--- config.mk ---
export PLATFORM = asap7
export DESIGN_NAME = maxnet_controller_flat
export DESIGN_NICKNAME = d
export VERILOG_FILES = /design/src/rtl/maxnet_controller_if.sv /design/src/rtl/maxnet_controller.sv /design/src/flat_wrapper.sv
export SDC_FILE = /design/constraint.sdc
export NUM_CORES = 1
export LEC_CHECK = 0
export BUFFER_PORTS_ARGS = -buffer_cell BUFx2_ASAP7_75t_R
export CORE_MARGIN = 1
export CORE_UTILIZATION = 35
export CORNER = TC
export DETAILED_ROUTE_END_ITERATION = 16
export PLACE_DENSITY_LB_ADDON = 0.05
export SETUP_SLACK_MARGIN = 20.0
export SLEW_MARGIN = 10
export SYNTH_ARGS = -nofsm -noshare
export SYNTH_HDL_FRONTEND = slang
export SYNTH_SLANG_ARGS = --single-unit
--- constraint.sdc ---
# times in ps, capacitances in fF
create_clock -name clk -period 310 [get_ports clk]
set_input_delay 31 -clock clk [delete_from_list [all_inputs] [get_ports clk]]
set_output_delay 31 -clock clk [all_outputs]
set_load 5 [all_outputs]
--- src/rtl/maxnet_controller_if.sv ---
// rtl/maxnet_controller_if.sv - host/datapath bundle for the Maxnet sequencing controller
interface maxnet_controller_if #(
  parameter int DW = 32,
  parameter int IW = 5
);
  logic          start;
  logic [DW-1:0] x1;
  logic [DW-1:0] x2;
  logic [DW-1:0] x3;
  logic [DW-1:0] x4;
  logic          init_en;
  logic          upd_en;
  logic          busy;
  logic          done;
  logic [1:0]    winner;
  logic          win_valid;
  logic          timeout;
  logic [IW-1:0] iter_cnt;

  modport master (
    output start, x1, x2, x3, x4,
    input  init_en, upd_en, busy, done, winner, win_valid, timeout, iter_cnt
  );

  modport slave (
    input  start, x1, x2, x3, x4,
    output init_en, upd_en, busy, done, winner, win_valid, timeout, iter_cnt
  );
endinterface

--- src/rtl/maxnet_controller.sv ---
// rtl/maxnet_controller.sv - sequencing FSM that loads, iterates and judges the 4-neuron Maxnet
module maxnet_controller #(
  parameter int DW       = 32,
  parameter int MAX_ITER = 16,
  parameter int IW       = 5
) (
  input logic                clk,
  input logic                rst,
  maxnet_controller_if.slave bus
);
  localparam logic [2:0] S_IDLE   = 3'd0;
  localparam logic [2:0] S_LOAD   = 3'd1;
  localparam logic [2:0] S_CHECK  = 3'd2;
  localparam logic [2:0] S_UPDATE = 3'd3;
  localparam logic [2:0] S_DONE   = 3'd4;

  logic [2:0]    state;
  logic [3:0]    nz;
  logic [2:0]    pop;
  logic [1:0]    idx;
  logic [1:0]    winner_q;
  logic          win_valid_q;
  logic          timeout_q;
  logic [IW-1:0] iter_q;

  // Strictly positive: sign clear and not zero; negatives are treated as extinguished.
  assign nz[0] = ~bus.x1[DW-1] & (|bus.x1);
  assign nz[1] = ~bus.x2[DW-1] & (|bus.x2);
  assign nz[2] = ~bus.x3[DW-1] & (|bus.x3);
  assign nz[3] = ~bus.x4[DW-1] & (|bus.x4);

  assign pop = {2'b00, nz[0]} + {2'b00, nz[1]} + {2'b00, nz[2]} + {2'b00, nz[3]};

  always_comb begin
    idx = 2'd0;
    if (nz[1]) idx = 2'd1;
    if (nz[2]) idx = 2'd2;
    if (nz[3]) idx = 2'd3;
  end

  always_ff @(posedge clk or negedge rst) begin
    if (!rst) begin
      state       <= S_IDLE;
      winner_q    <= 2'd0;
      win_valid_q <= 1'b0;
      timeout_q   <= 1'b0;
      iter_q      <= '0;
    end else begin
      case (state)
        S_IDLE: begin
          if (bus.start) begin
            state       <= S_LOAD;
            winner_q    <= 2'd0;
            win_valid_q <= 1'b0;
            timeout_q   <= 1'b0;
            iter_q      <= '0;
          end
        end
        S_LOAD: state <= S_CHECK;
        S_CHECK: begin
          if (pop == 3'd1) begin
            state       <= S_DONE;
            winner_q    <= idx;
            win_valid_q <= 1'b1;
          end else if (pop == 3'd0) begin
            state       <= S_DONE;
            win_valid_q <= 1'b0;
            timeout_q   <= 1'b0;
          end else if (iter_q == IW'(MAX_ITER)) begin
            state       <= S_DONE;
            timeout_q   <= 1'b1;
            win_valid_q <= 1'b0;
            winner_q    <= 2'd0;
          end else begin
            state <= S_UPDATE;
          end
        end
        S_UPDATE: begin
          if (iter_q != IW'(MAX_ITER)) iter_q <= iter_q + 1'b1;
          state <= S_CHECK;
        end
        S_DONE:  state <= S_IDLE;
        default: state <= S_IDLE;
      endcase
    end
  end

  assign bus.init_en   = (state == S_LOAD);
  assign bus.upd_en    = (state == S_UPDATE);
  assign bus.busy      = (state != S_IDLE);
  assign bus.done      = (state == S_DONE);
  assign bus.winner    = winner_q;
  assign bus.win_valid = win_valid_q;
  assign bus.timeout   = timeout_q;
  assign bus.iter_cnt  = iter_q;
endmodule

--- src/flat_wrapper.sv ---
// flat-port wrapper written by rule: the top's interface ports become plain ports
module maxnet_controller_flat 
#(
  parameter int DW       = 32,
  parameter int MAX_ITER = 16,
  parameter int IW       = 5
)
  (clk, rst, bus_start, bus_x1, bus_x2, bus_x3, bus_x4, bus_init_en, bus_upd_en, bus_busy, bus_done, bus_winner, bus_win_valid, bus_timeout, bus_iter_cnt);
  maxnet_controller_if #(.DW(DW), .IW(IW)) bus_i ();
  input logic clk;
  input logic rst;
  input wire logic [$bits(bus_i.start)-1:0] bus_start;
  input wire logic [$bits(bus_i.x1)-1:0] bus_x1;
  input wire logic [$bits(bus_i.x2)-1:0] bus_x2;
  input wire logic [$bits(bus_i.x3)-1:0] bus_x3;
  input wire logic [$bits(bus_i.x4)-1:0] bus_x4;
  output wire logic [$bits(bus_i.init_en)-1:0] bus_init_en;
  output wire logic [$bits(bus_i.upd_en)-1:0] bus_upd_en;
  output wire logic [$bits(bus_i.busy)-1:0] bus_busy;
  output wire logic [$bits(bus_i.done)-1:0] bus_done;
  output wire logic [$bits(bus_i.winner)-1:0] bus_winner;
  output wire logic [$bits(bus_i.win_valid)-1:0] bus_win_valid;
  output wire logic [$bits(bus_i.timeout)-1:0] bus_timeout;
  output wire logic [$bits(bus_i.iter_cnt)-1:0] bus_iter_cnt;
  assign bus_i.start = bus_start;
  assign bus_i.x1 = bus_x1;
  assign bus_i.x2 = bus_x2;
  assign bus_i.x3 = bus_x3;
  assign bus_i.x4 = bus_x4;
  assign bus_init_en = bus_i.init_en;
  assign bus_upd_en = bus_i.upd_en;
  assign bus_busy = bus_i.busy;
  assign bus_done = bus_i.done;
  assign bus_winner = bus_i.winner;
  assign bus_win_valid = bus_i.win_valid;
  assign bus_timeout = bus_i.timeout;
  assign bus_iter_cnt = bus_i.iter_cnt;
  maxnet_controller #(.DW(DW), .MAX_ITER(MAX_ITER), .IW(IW)) u_core (.clk(clk), .rst(rst), .bus(bus_i));
endmodule
**After elaboration in Yosys (flattened, before gate mapping)**

Cells that the tools add are included.

- Bits in registers: 12
- Input bits: 131
- Logic and storage cells: 70

- Add/subtract/negate cells: 4
- Eq/ne operators: 14
- Muxes and demuxes: 25
- Bitwise logic cells: 8
- Reduce and logical (&&, ||, !) cells: 14

Operators by type and width:

| kind | count |
|---|---|
| $reduce_or 32->1 | 4 |
| $mux 2 | 6 |
| $mux 3 | 4 |
| $mux 5 | 2 |
| $pmux 5 s2 | 1 |
| $pmux 3 s3 | 1 |
| $mux 1 | 8 |
| $reduce_and 4->1 | 2 |
| $add 3x1->3 | 2 |
| $eq 3x1->1 const B | 2 |
| $eq 3x2->1 const B | 2 |
| $logic_not 3->1 | 2 |
| $ne 3x1->1 const B | 2 |
| $reduce_and 3->1 | 2 |
| $add 5x1->5 const B | 1 |
| $eq 5x5->1 const B | 1 |
| $ne 5x5->1 const B | 1 |
| $and 1x1->1 | 4 |
| $ne 2x2->1 const B | 2 |
| $ne 4x1->1 const B | 1 |
| $not 1->1 | 4 |
| $pmux 1 s2 | 2 |
| $pmux 2 s2 | 1 |
| $reduce_bool 2->1 | 2 |
| 6 further kinds | 6 |

**Longest topological paths before layout**

Gate-level depths: netlist of the first run.

- Word-level depth: 9
- Mapped depth: 7
- Mapped depth without buffers: 7

**Worst setup path before layout of the first run**

No wires, ideal clock.

- Path type: input port to flip-flop
- Start point: in bus_x3[4]
- End point: reg u_core.win_valid_q (netlist: u_core.bus.win_valid)
- Library setup time: 20.9 ps
- Arrival: 275.2 ps
- Required time: 289.1 ps
- Path slack: 14.0 ps
- Stages: 7
- Buffers on the path: 0
- Cells stage by stage: OR4x1 -> OR5x1 -> OR4x2 -> AO22x2 -> OAI22x1 -> AND2x2 -> AO32x2

- Longest elaborated chain between the ends: 8

RTL lines:

| item | RTL line | RTL |
|---|---|---|
| start, declared | flat_wrapper.sv:15 | `input wire logic [$bits(bus_i.x3)-1:0] bus_x3;` |
| $reduce_or 32->1 (*) | maxnet_controller.sv:29 | `assign nz[2] = ~bus.x3[DW-1] & (\|bus.x3);` |
| $and 1x1->1 (*) | maxnet_controller.sv:29 |  |
| $add 3x1->3 (*) (2 in series) | maxnet_controller.sv:32 | `assign pop = {2'b00, nz[0]} + {2'b00, nz[1]} + {2'b00, nz[2]} + {2'b00, nz[3]};` |
| $logic_not 3->1 | maxnet_controller.sv:65 | `end else if (pop == 3'd0) begin` |
| $mux 1 | maxnet_controller.sv:65 |  |
| $mux 1 | maxnet_controller.sv:61 | `if (pop == 3'd1) begin` |
| $pmux 1 s2 | maxnet_controller.sv:49 | `case (state)` |
| end signal, assigned | maxnet_controller.sv:54 | `win_valid_q <= 1'b0;` |
| end signal, assigned | maxnet_controller.sv:64 | `win_valid_q <= 1'b1;` |
| end signal, assigned | maxnet_controller.sv:67 | `win_valid_q <= 1'b0;` |
| end, declared | maxnet_controller.sv:22 | `logic win_valid_q;` |

Every way passes the cells marked *; elsewhere a longest branch is shown, timed or not.
A chain may end at the register's enable or synchronous reset.

**Worst setup path in the final report of the first run**

- Start point: in bus_x2[15]
- End point: reg u_core.winner_q[1] (netlist: u_core.bus.winner[1])

- Longest elaborated chain between the ends: 8

RTL lines:

| item | RTL line | RTL |
|---|---|---|
| start, declared | flat_wrapper.sv:14 | `input wire logic [$bits(bus_i.x2)-1:0] bus_x2;` |
| $reduce_or 32->1 (*) | maxnet_controller.sv:28 | `assign nz[1] = ~bus.x2[DW-1] & (\|bus.x2);` |
| $and 1x1->1 (*) | maxnet_controller.sv:28 |  |
| $add 1x1->2 (*) | maxnet_controller.sv:32 |  |
| $add 3x1->3 (*) (2 in series) | maxnet_controller.sv:32 |  |
| $eq 3x1->1 or $logic_not 3->1 (tied branches) | maxnet_controller.sv:61, maxnet_controller.sv:65 |  |
| $ne 3x2->1 (no source line) (tied with other cells) | - |  |
| $reduce_and 4->1 (no source line) or $pmux 2 s2 (tied branches) | - |  |
| end signal, assigned | maxnet_controller.sv:63 | `winner_q <= idx;` |
| end, declared | maxnet_controller.sv:21 | `logic [1:0] winner_q;` |

Marked as above.

==> impl_results.md, run 1 <==
* Status: finished clean
* Crit Path Category: in -> reg
* Leak at 22.2 nW
* Initial core utilization at 36.1%
* Final ANT Viol Nets at 0
* Final Hold Viols at 0
* Max transition margin at 82.7%
* GRT Resource Usage Total at 8.90%
* CTS buffer count at 3
* Mapped Cells at 127
* Fin util at 67.2%
* DRC violations left at 0
* Syn_area_per_cell at 0.121 sq um
* First-pass GRT wire length at 869 um
* Cell Rows at 24
* CP endpoint kind: register
* Total gr overflow at 0
* CP required at 330 ps
* Fin Hold WS at 4.07 ps
* Number of port buffers at 143
* # Max-Cap Violations at 0
* CORE AREA at 42.7 sq um
* Pre-CTS setup slack at -0.477 ps
* Largest net degree at the start of global routing at 13
* Layout cell share with drive strength beyond 1 at 58.9%
* Vias in the first global route at 2,177
* I/O Pins at 144
* Clock Latency Late Sink at 40 ps
* CTS clk-pin slew, worst paths at 20 ps
* HP Class: in -> async
* Total number of vias at 2,000
* PostCTS Resize Cnt at 0
* H-tree depth at 1
* Synth-to-layout area growth at 86.1%
* Die Area at 74.6 sq um
* Pins over their slew limit at 0
* Clk_skew at 2.70 ps
* Placed Area at 28.4 sq um
* Vias/cell at 5.88
* Clk root buf: BUFx2
* Type of origin of the critical path: input port
* Period utilisation layout at 84.9%
* Final setup vio count at 0
* Design Area, Final at 28.7 sq um
* Post-detail-place hpwl at 505 um
* Routed WL at 531 um
* Final Critical Period at 263 ps
* Depth of the most critical reg-to-reg path at 6
* Ant diodes at 0
* Post-Syn Area at 15.4 sq um
* CTS Hold Buffers Added at 1
* Register area share after synthesis at 29.5%
* CP Max Fanout at 4
* Commonest non-fill, non-tap cell in the layout: BUFx2
* Fmax at 3.80 GHz
* TritonRoute pass-1 iters at 4
* Total Nets Final at 425
* Syn. warnings at 1
* CTS tree: done
* Most frequent cells in the layout: 147 x BUFx2, 21 x INVx1, 21 x OR4x1
* Power Dens Cells at 9130 mW/mm^2
* WL/cell at 1.56 um
* Slew @ Worst Pin at 55.5 ps
* Sink Count at 12
* Worst vdd ir at 2250 uV
* Share of flip-flops with an asynchronous set or reset at 100%
* Data arrival, critical path at 283 ps
* Die width at 8.64 um
* Initial DRC Count at 11
* Worst setup margin at 46.8 ps
* Bufs on Longest Clock Path at 2
* Yosys reg bits at 12
* Number of post-CTS setup repair buffers at 0
* Synth Flop Type: DFFASRHQNx1
* Yosys cell types at 26
* Die H at 8.64 um
* Gp weighted congestion at 0.550
* Unrepaired setup endpoints after global routing: false
-- power breakdown --
part | internal (mW) | leakage, nW | switching [mW]
Sequential | 0.0579 | 1.88 | 0.0145
Combinational | 0.0776 | 20.1 | 0.0882
Clock | 0.0100 | 0.205 | 0.0137
Total | 0.145 | 22.2 | 0.116
-- area by class of cell --
cell class                 instances  area, sq um
fill                             262         14.0
tie                               12        0.525
sequential                        12         4.55
tap                               48         1.40
inverter                          21        0.919
clock buffer                       3        0.219
multi-input combinational         92         9.84
timing repair buffer             152         11.3
-- cell usage after synthesis (3+ instances only) --
master	number	area (sq um)
AOI22x1	3	0.437
DFFASRHQNx1	12	4.55
OR4x1	21	2.14
OR5x1	14	1.63
AND3x1	6	0.525
AO21x1	6	0.525
NAND2x1	7	0.612
INVx1	21	0.919
OR3x1	5	0.437
OAI22x1	3	0.437
NOR2x1	5	0.437
AND2x2	6	0.525
-- sequential cells by signal, summed over array words and instances (netlist names) --
register              cells
u_core.bus.timeout        1
u_core.state              3
u_core.bus.iter_cnt       5
u_core.bus.win_valid      1
u_core.bus.winner         2
-- path summary, 6_finish.rpt --
check / start / to / slack, ps
min in group clk: bus_start / u_core.bus.iter_cnt[2] / 27
worst max-delay path: bus_x2[15] / u_core.bus.winner[1] / 47
worst max register to register: u_core.state[2] / u_core.bus.iter_cnt[3] / 48
worst min register to register: u_core.bus.winner[0] / u_core.bus.winner[0] / 57
max in group asynchronous: rst / u_core.bus.winner[0] / 288
worst min-delay path: rst / u_core.bus.iter_cnt[4] / 4
-- worst max-delay path, cell delays in order --
cell     delay, ps
BUFx2           15
OR4x1           38
OR4x1           38
OR4x1           48
BUFx3           24
AOI22x1         16
NAND2x1         15
OA221x2         42
OAI22x1         15
-- metal layers --
layer  up-vias  wire (um)  global-route usage [%]
M1         814          -                       -
M2         912        144                    13.7
M3         198        201                    14.4
M4          76        105                    8.60
M5           0         78                    8.38
M6           0          0                       0
M7           -          0                       0
-- kinds of logic (layout without fill, tap and decap cells) --
logic type	Yosys count	in the layout	synth area share, %
flops	12	12	29.5
other cells	1	12	0.284
compound gates	20	20	16.7
simple gates	70	70	45.0
xor+xnor	2	2	2.08
buf+inv	22	176	6.43
-- metrics by stage --
step / TNS, ps / power, mW / instances
after floorplan: 0 / 0.180 / 138
after global placement: 0 / 0.239 / 336
after detailed placement: -0.477 / 0.240 / 336
after CTS: 0 / 0.263 / 340
after global routing: 0 / 0.272 / 340
final: 0 / 0.262 / 340
Note: power is estimated with default switching activity, not from simulation.
==> run 2: changes to the inputs <==
--- a/config.mk
+++ b/config.mk
@@ -7,7 +7,7 @@
 export LEC_CHECK = 0
 export BUFFER_PORTS_ARGS = -buffer_cell BUFx2_ASAP7_75t_R
 export CORE_MARGIN = 1
-export CORE_UTILIZATION = 35
+export CORE_UTILIZATION = 32
 export CORNER = TC
 export DETAILED_ROUTE_END_ITERATION = 16
 export PLACE_DENSITY_LB_ADDON = 0.05
==> constraint.sdc (replaced) <==
# times in ps, capacitances in fF
create_clock -name clk -period 230 [get_ports clk]
set_input_delay 23 -clock clk [delete_from_list [all_inputs] [get_ports clk]]
set_output_delay 23 -clock clk [all_outputs]
set_load 5 [all_outputs]
==> impl_results.md, run 2 (synthesis results as in run 1) <==
* Crit path max-delay family: simple AND/OR/NAND/NOR gates
* First-pass GRT wire length at 917 um
* HP Class: in -> async
* Total gr overflow at 0
* CP endpoint kind: register
* Crit Path Category: in -> reg
* Ant diodes at 0
* Initial DRC Count at 19
* Final Hold Viols at 0
* Post-detail-place hpwl at 533 um
* Most frequent cells in the layout: 124 x BUFx2, 29 x BUFx3, 21 x OR4x1
* Data arrival, critical path at 270 ps
* CP Max Fanout at 3
* Pre-CTS setup slack at -70.2 ps
* I/O Pins at 144
* Gp weighted congestion at 0.577
* CORE AREA at 46.7 sq um
* Cell Rows at 25
* Initial core utilization at 33.1%
* Largest net degree at the start of global routing at 13
* Status: finished with violations
* Max FFs per register at 5
* Synth-to-layout area growth at 105%
* CTS clk-pin slew, worst paths at 20 ps
* Total power at 0.408 mW
* Final Critical Period at 250 ps
* CP Cell Sequence: BUFx2, OR4x1, OR5x1, OR4x1, BUFx3, AOI22x1, NAND2x1, OA221x2, OAI22x1
* Design Area, Final at 31.7 sq um
* Layout cell share with drive strength beyond 1 at 62.8%
* # Max-Cap Violations at 0
* WL M4 at 131 um
* Routed WL at 591 um
* GRT Resource Usage Total at 9.16%
* Period utilisation layout at 109%
* Final ANT Viol Nets at 0
* CTS buffer count at 3
* Clock Latency Late Sink at 40 ps
* Pins over their slew limit at 0
* Slowest CP cell: OR4x1
* Placed Area at 29.3 sq um
* Bufs on Longest Clock Path at 2
* Worst Path Buf+Inv at 2
* Failing checks: negative setup slack
* Total Nets Final at 442
* Die Area at 80.0 sq um
* TritonRoute pass-1 iters at 3
* M2 wire length at 162 um
* Unrepaired setup endpoints after global routing: true
* Clk root buf: BUFx2
* R2r setup slk at -7 ps
* WL/cell at 1.65 um
* Fmax at 4.00 GHz
* Worst setup margin at -19.9 ps
* CP dominant cell by count: OR4x1
* CTS tree: done
* Vias in the first global route at 2,300
* Slew @ Worst Pin at 58.4 ps
* FILL cells at 288
* Commonest non-fill, non-tap cell in the layout: BUFx2
* Die H at 8.94 um
* H-tree depth at 1
* Total number of vias at 2,095
* Sink Count at 12
* Number of port buffers at 143
* Vias/cell at 5.84
* Type of origin of the critical path: input port
* Max transition margin at 81.8%
* Reg2reg end: u_core.bus.iter_cnt[3]
* Critical Path Max Stage Delay at 44 ps
* DRC violations left at 0
* Power Dens Cells at 12,900 mW/mm^2
* Depth of the most critical reg-to-reg path at 6
* M3 wire length at 233 um
* Leak at 27.3 nW
* Clk_skew at 2.51 ps
* CP required at 250 ps
* Final setup vio count at 9
* Die width at 8.94 um
* Worst vdd ir at 2470 uV
* Reg-to-reg critical path startpoint: u_core.state[2]
==> run 2: final cells by class <==
type	count	area [sq um]	area share, %
timing repair buffer	169	14.0	44.0
multi-input combinational	92	10.0	31.6
sequential	12	4.55	14.4
tap	50	1.46	4.60
inverter	21	0.962	3.04
tie	12	0.525	1.66
clock buffer	3	0.219	0.690
==> run 2: report_power, final <==
| part | switching (mW) | internal (mW) | total (mW) |
|---|---|---|---|
| Sequential | 0.0159 | 0.0780 | 0.0940 |
| Clock | 0.0185 | 0.0135 | 0.0320 |
| Combinational | 0.135 | 0.147 | 0.282 |
| Total | 0.170 | 0.238 | 0.408 |
==> run 2: metal layers <==
metal / track usage [%] / part of all wire (%) / vias up
M4: 9.97 / 22 / 72
M3: 16.2 / 39 / 194
M2: 13.4 / 27 / 981
M7: 0 / 0 / -
M6: 0 / 0 / 0
M1: - / - / 848
M5: 6.43 / 11 / 0
==> run 2: worst max path at each step <==
stage / cells past startpoint / end / from / slack (ps)
after detailed placement: 9 / u_core.bus.winner[1] / bus_x1[29] / -70
after global routing: 9 / u_core.bus.winner[1] / bus_x1[8] / -23
after CTS: 9 / u_core.bus.winner[1] / bus_x1[3] / -20
final: 9 / u_core.bus.winner[1] / bus_x1[3] / -20
after floorplan: 7 / u_core.bus.win_valid / bus_x3[29] / -51
after global placement: 9 / u_core.bus.winner[1] / bus_x1[9] / -67
==> run 2: stage by stage <==
stage                     hold slack [ps]  util (%)  instances  setup TNS (ps)
after floorplan                      1.84         -        138            -310
after global placement               28.8      62.8        348            -453
after detailed placement             28.3      62.8        348            -466
after CTS                            10.0      66.9        359            -123
after global routing                 9.05      67.9        359            -156
final                                10.6      67.9        359            -123
==> run 2: worst reg2reg max path: stages, from the launching register on <==
cell,delay [ps]
DFFASRHQNx1,61
INVx1,14
OR3x1,32
OR3x1,34
OR2x2,30
XNOR2x2,30
AND2x2,19
==> run 2: what timing repair did <==
| item | 4_1_cts | 5_1_grt |
|---|---|---|
| pin swaps | 14 | 7 |
| hold endpoints to repair | 12 | 0 |
| hold buffers | 2 | 0 |
| setup buffers | 6 | 0 |
| endpoints found under the setup margin | 13 | 16 |
| gates resized for setup | 40 | 18 |
==> run 3: changes to the inputs <==
--- a/config.mk
+++ b/config.mk
@@ -10,7 +10,7 @@
 export CORE_UTILIZATION = 32
 export CORNER = TC
 export DETAILED_ROUTE_END_ITERATION = 16
-export PLACE_DENSITY_LB_ADDON = 0.05
+export PLACE_DENSITY = 0.85
 export SETUP_SLACK_MARGIN = 20.0
 export SLEW_MARGIN = 10
 export SYNTH_ARGS = -nofsm -noshare
==> impl_results.md, run 3 (synthesis results as in run 1) <==
* Gp weighted congestion at 0.611
* CP Max Fanout at 5
* Fin Hold WS at 9.45 ps
* Total power at 0.418 mW
* CORE AREA at 46.7 sq um
* Net Sw Frac at 41.0%
* TritonRoute pass-1 iters at 4
* Die H at 8.94 um
* Data arrival, critical path at 280 ps
* Final setup vio count at 9
* Switching pwr at 0.171 mW
* Commonest non-fill, non-tap cell in the layout: BUFx2
* Largest net degree at the start of global routing at 13
* Final TNS setup at -110 ps
* CP endpoint kind: register
* H-tree depth at 1
* Total gr overflow at 0
* Reg-to-reg critical path startpoint: u_core.state[2]
* HP Class: in -> async
* Storage element area at 4.55 sq um
* Post-detail-place hpwl at 547 um
* Fmax at 4.04 GHz
* DRC violations left at 0
* M4 Usage GRT at 9.39%
* Reg2reg end: u_core.bus.iter_cnt[3]
* Clock network power share at 11.6%
* Period utilisation layout at 108%
* Status: finished with violations
* Routed WL at 619 um
* I/O Pins at 144
* Leak at 27.0 nW
* CTS tree: done
* CTS buffer count at 3
* Layout cell share with drive strength beyond 1 at 62.8%
* Synth-to-layout area growth at 105%
* Power Dens Cells at 13,200 mW/mm^2
* Die Area at 80.0 sq um
* Multi-input gate area at 9.97 sq um
* Combinational share of power at 66.5%
* Failing checks: negative setup slack
* Die width at 8.94 um
* Final ANT Viol Nets at 0
* Crit path to: u_core.bus.timeout
* Initial DRC Count at 18
* Slew @ Worst Pin at 54.1 ps
* Max transition margin at 83.1%
* Total Nets Final at 441
* First-pass GRT wire length at 986 um
* Type of origin of the critical path: input port
* Total number of vias at 2,142
* Sink Count at 12
* Initial core utilization at 33.1%
* Clk root buf: BUFx2
* CTS clk-pin slew, worst paths at 23 ps
* Pins over their slew limit at 0
* # Max-Cap Violations at 0
* Bufs on Longest Clock Path at 2
* Worst setup path start: bus_x2[18]
* Most frequent cells in the layout: 121 x BUFx2, 35 x BUFx3, 21 x OR4x1
* Max FFs per register at 5
* GRT Resource Usage Total at 9.65%
* Worst vdd ir at 3340 uV
* CP required at 263 ps
* WL/cell at 1.72 um
* Final Critical Period at 247 ps
* Sequential cell fraction of total power at 21.9%
* Unrepaired setup endpoints after global routing: true
* Clk_skew at 2.63 ps
* FILL cells at 238
* Cell Rows at 25
* Pint at 0.247 mW
* Vias in the first global route at 2,391
* R2r setup slk at -8 ps
* Worst setup margin at -17.3 ps
* Final Hold Viols at 0
* Vias/cell at 5.97
* Grt M2 use at 15.6%
* Clock Latency Late Sink at 41 ps
* M3 global-route usage at 17.7%
* Ant diodes at 0
* Depth of the most critical reg-to-reg path at 6
* Number of port buffers at 143
* Crit Path Category: in -> reg
* Peak-usage layer in the global routing report: M3
==> run 3: final cells by class <==
type,count,share of cell area (%)
timing repair buffer,168,43.4
multi-input combinational,92,31.6
sequential,12,14.4
tap,50,4.62
inverter,21,3.00
tie,12,1.66
clock buffer,4,1.25
==> run 3: worst min path at each step <==
stage / from / to / slack (ps) / depth (start not counted)
global route: rst / u_core.bus.iter_cnt[4] / 11 / 3
global placement: rst / u_core.bus.iter_cnt[4] / 28 / 1
finish: rst / u_core.bus.iter_cnt[4] / 9 / 3
detailed placement: rst / u_core.bus.iter_cnt[4] / 28 / 1
floorplan: rst / u_core.bus.iter_cnt[0] / 2 / 0
CTS: rst / u_core.bus.iter_cnt[4] / 10 / 3
==> run 3: metrics by stage <==
stage | instance area, sq um | utilization (%) | cells | worst slack [ps]
finish | 31.6 | 67.6 | 359 | -17.3
global route | 31.6 | 67.6 | 359 | -24.0
CTS | 30.9 | 66.3 | 359 | -18.8
detailed placement | 29.3 | 62.8 | 348 | -69.6
global placement | 29.3 | 62.8 | 348 | -66.0
floorplan | 15.9 | - | 138 | -51.0
==> run 3: metal layers <==
layer	wire [um]	part of all wire (%)
M6	0	0
M5	54	8.7
M3	265	43
M2	166	27
M7	0	0
M4	133	21
==> run 3: power groups by stage <==
stage	Combinational, mW	Sequential (mW)	Clock, mW
after floorplan	0.148	0.0955	0
after global placement	0.242	0.0932	0
after detailed placement	0.245	0.0937	0
after CTS	0.271	0.0920	0.0490
after global routing	0.289	0.0934	0.0505
final	0.278	0.0917	0.0484
==> run 3: critical path, stage by stage <==
cell	delay [ps]
BUFx3	14
OR4x1	36
OR5x1	38
OR4x1	50
AO22x2	32
OAI22x1	23
BUFx3	26
AND3x1	26
AOI211x1	11
==> run 3: timing repair <==
action / 4_1_cts / 5_1_grt
gates resized for setup: 28 / 27
setup buffers: 5 / 0
hold buffers: 2 / 0
setup endpoints to repair: 13 / 16
pin swaps: 18 / 12
hold endpoints to repair: 12 / 0
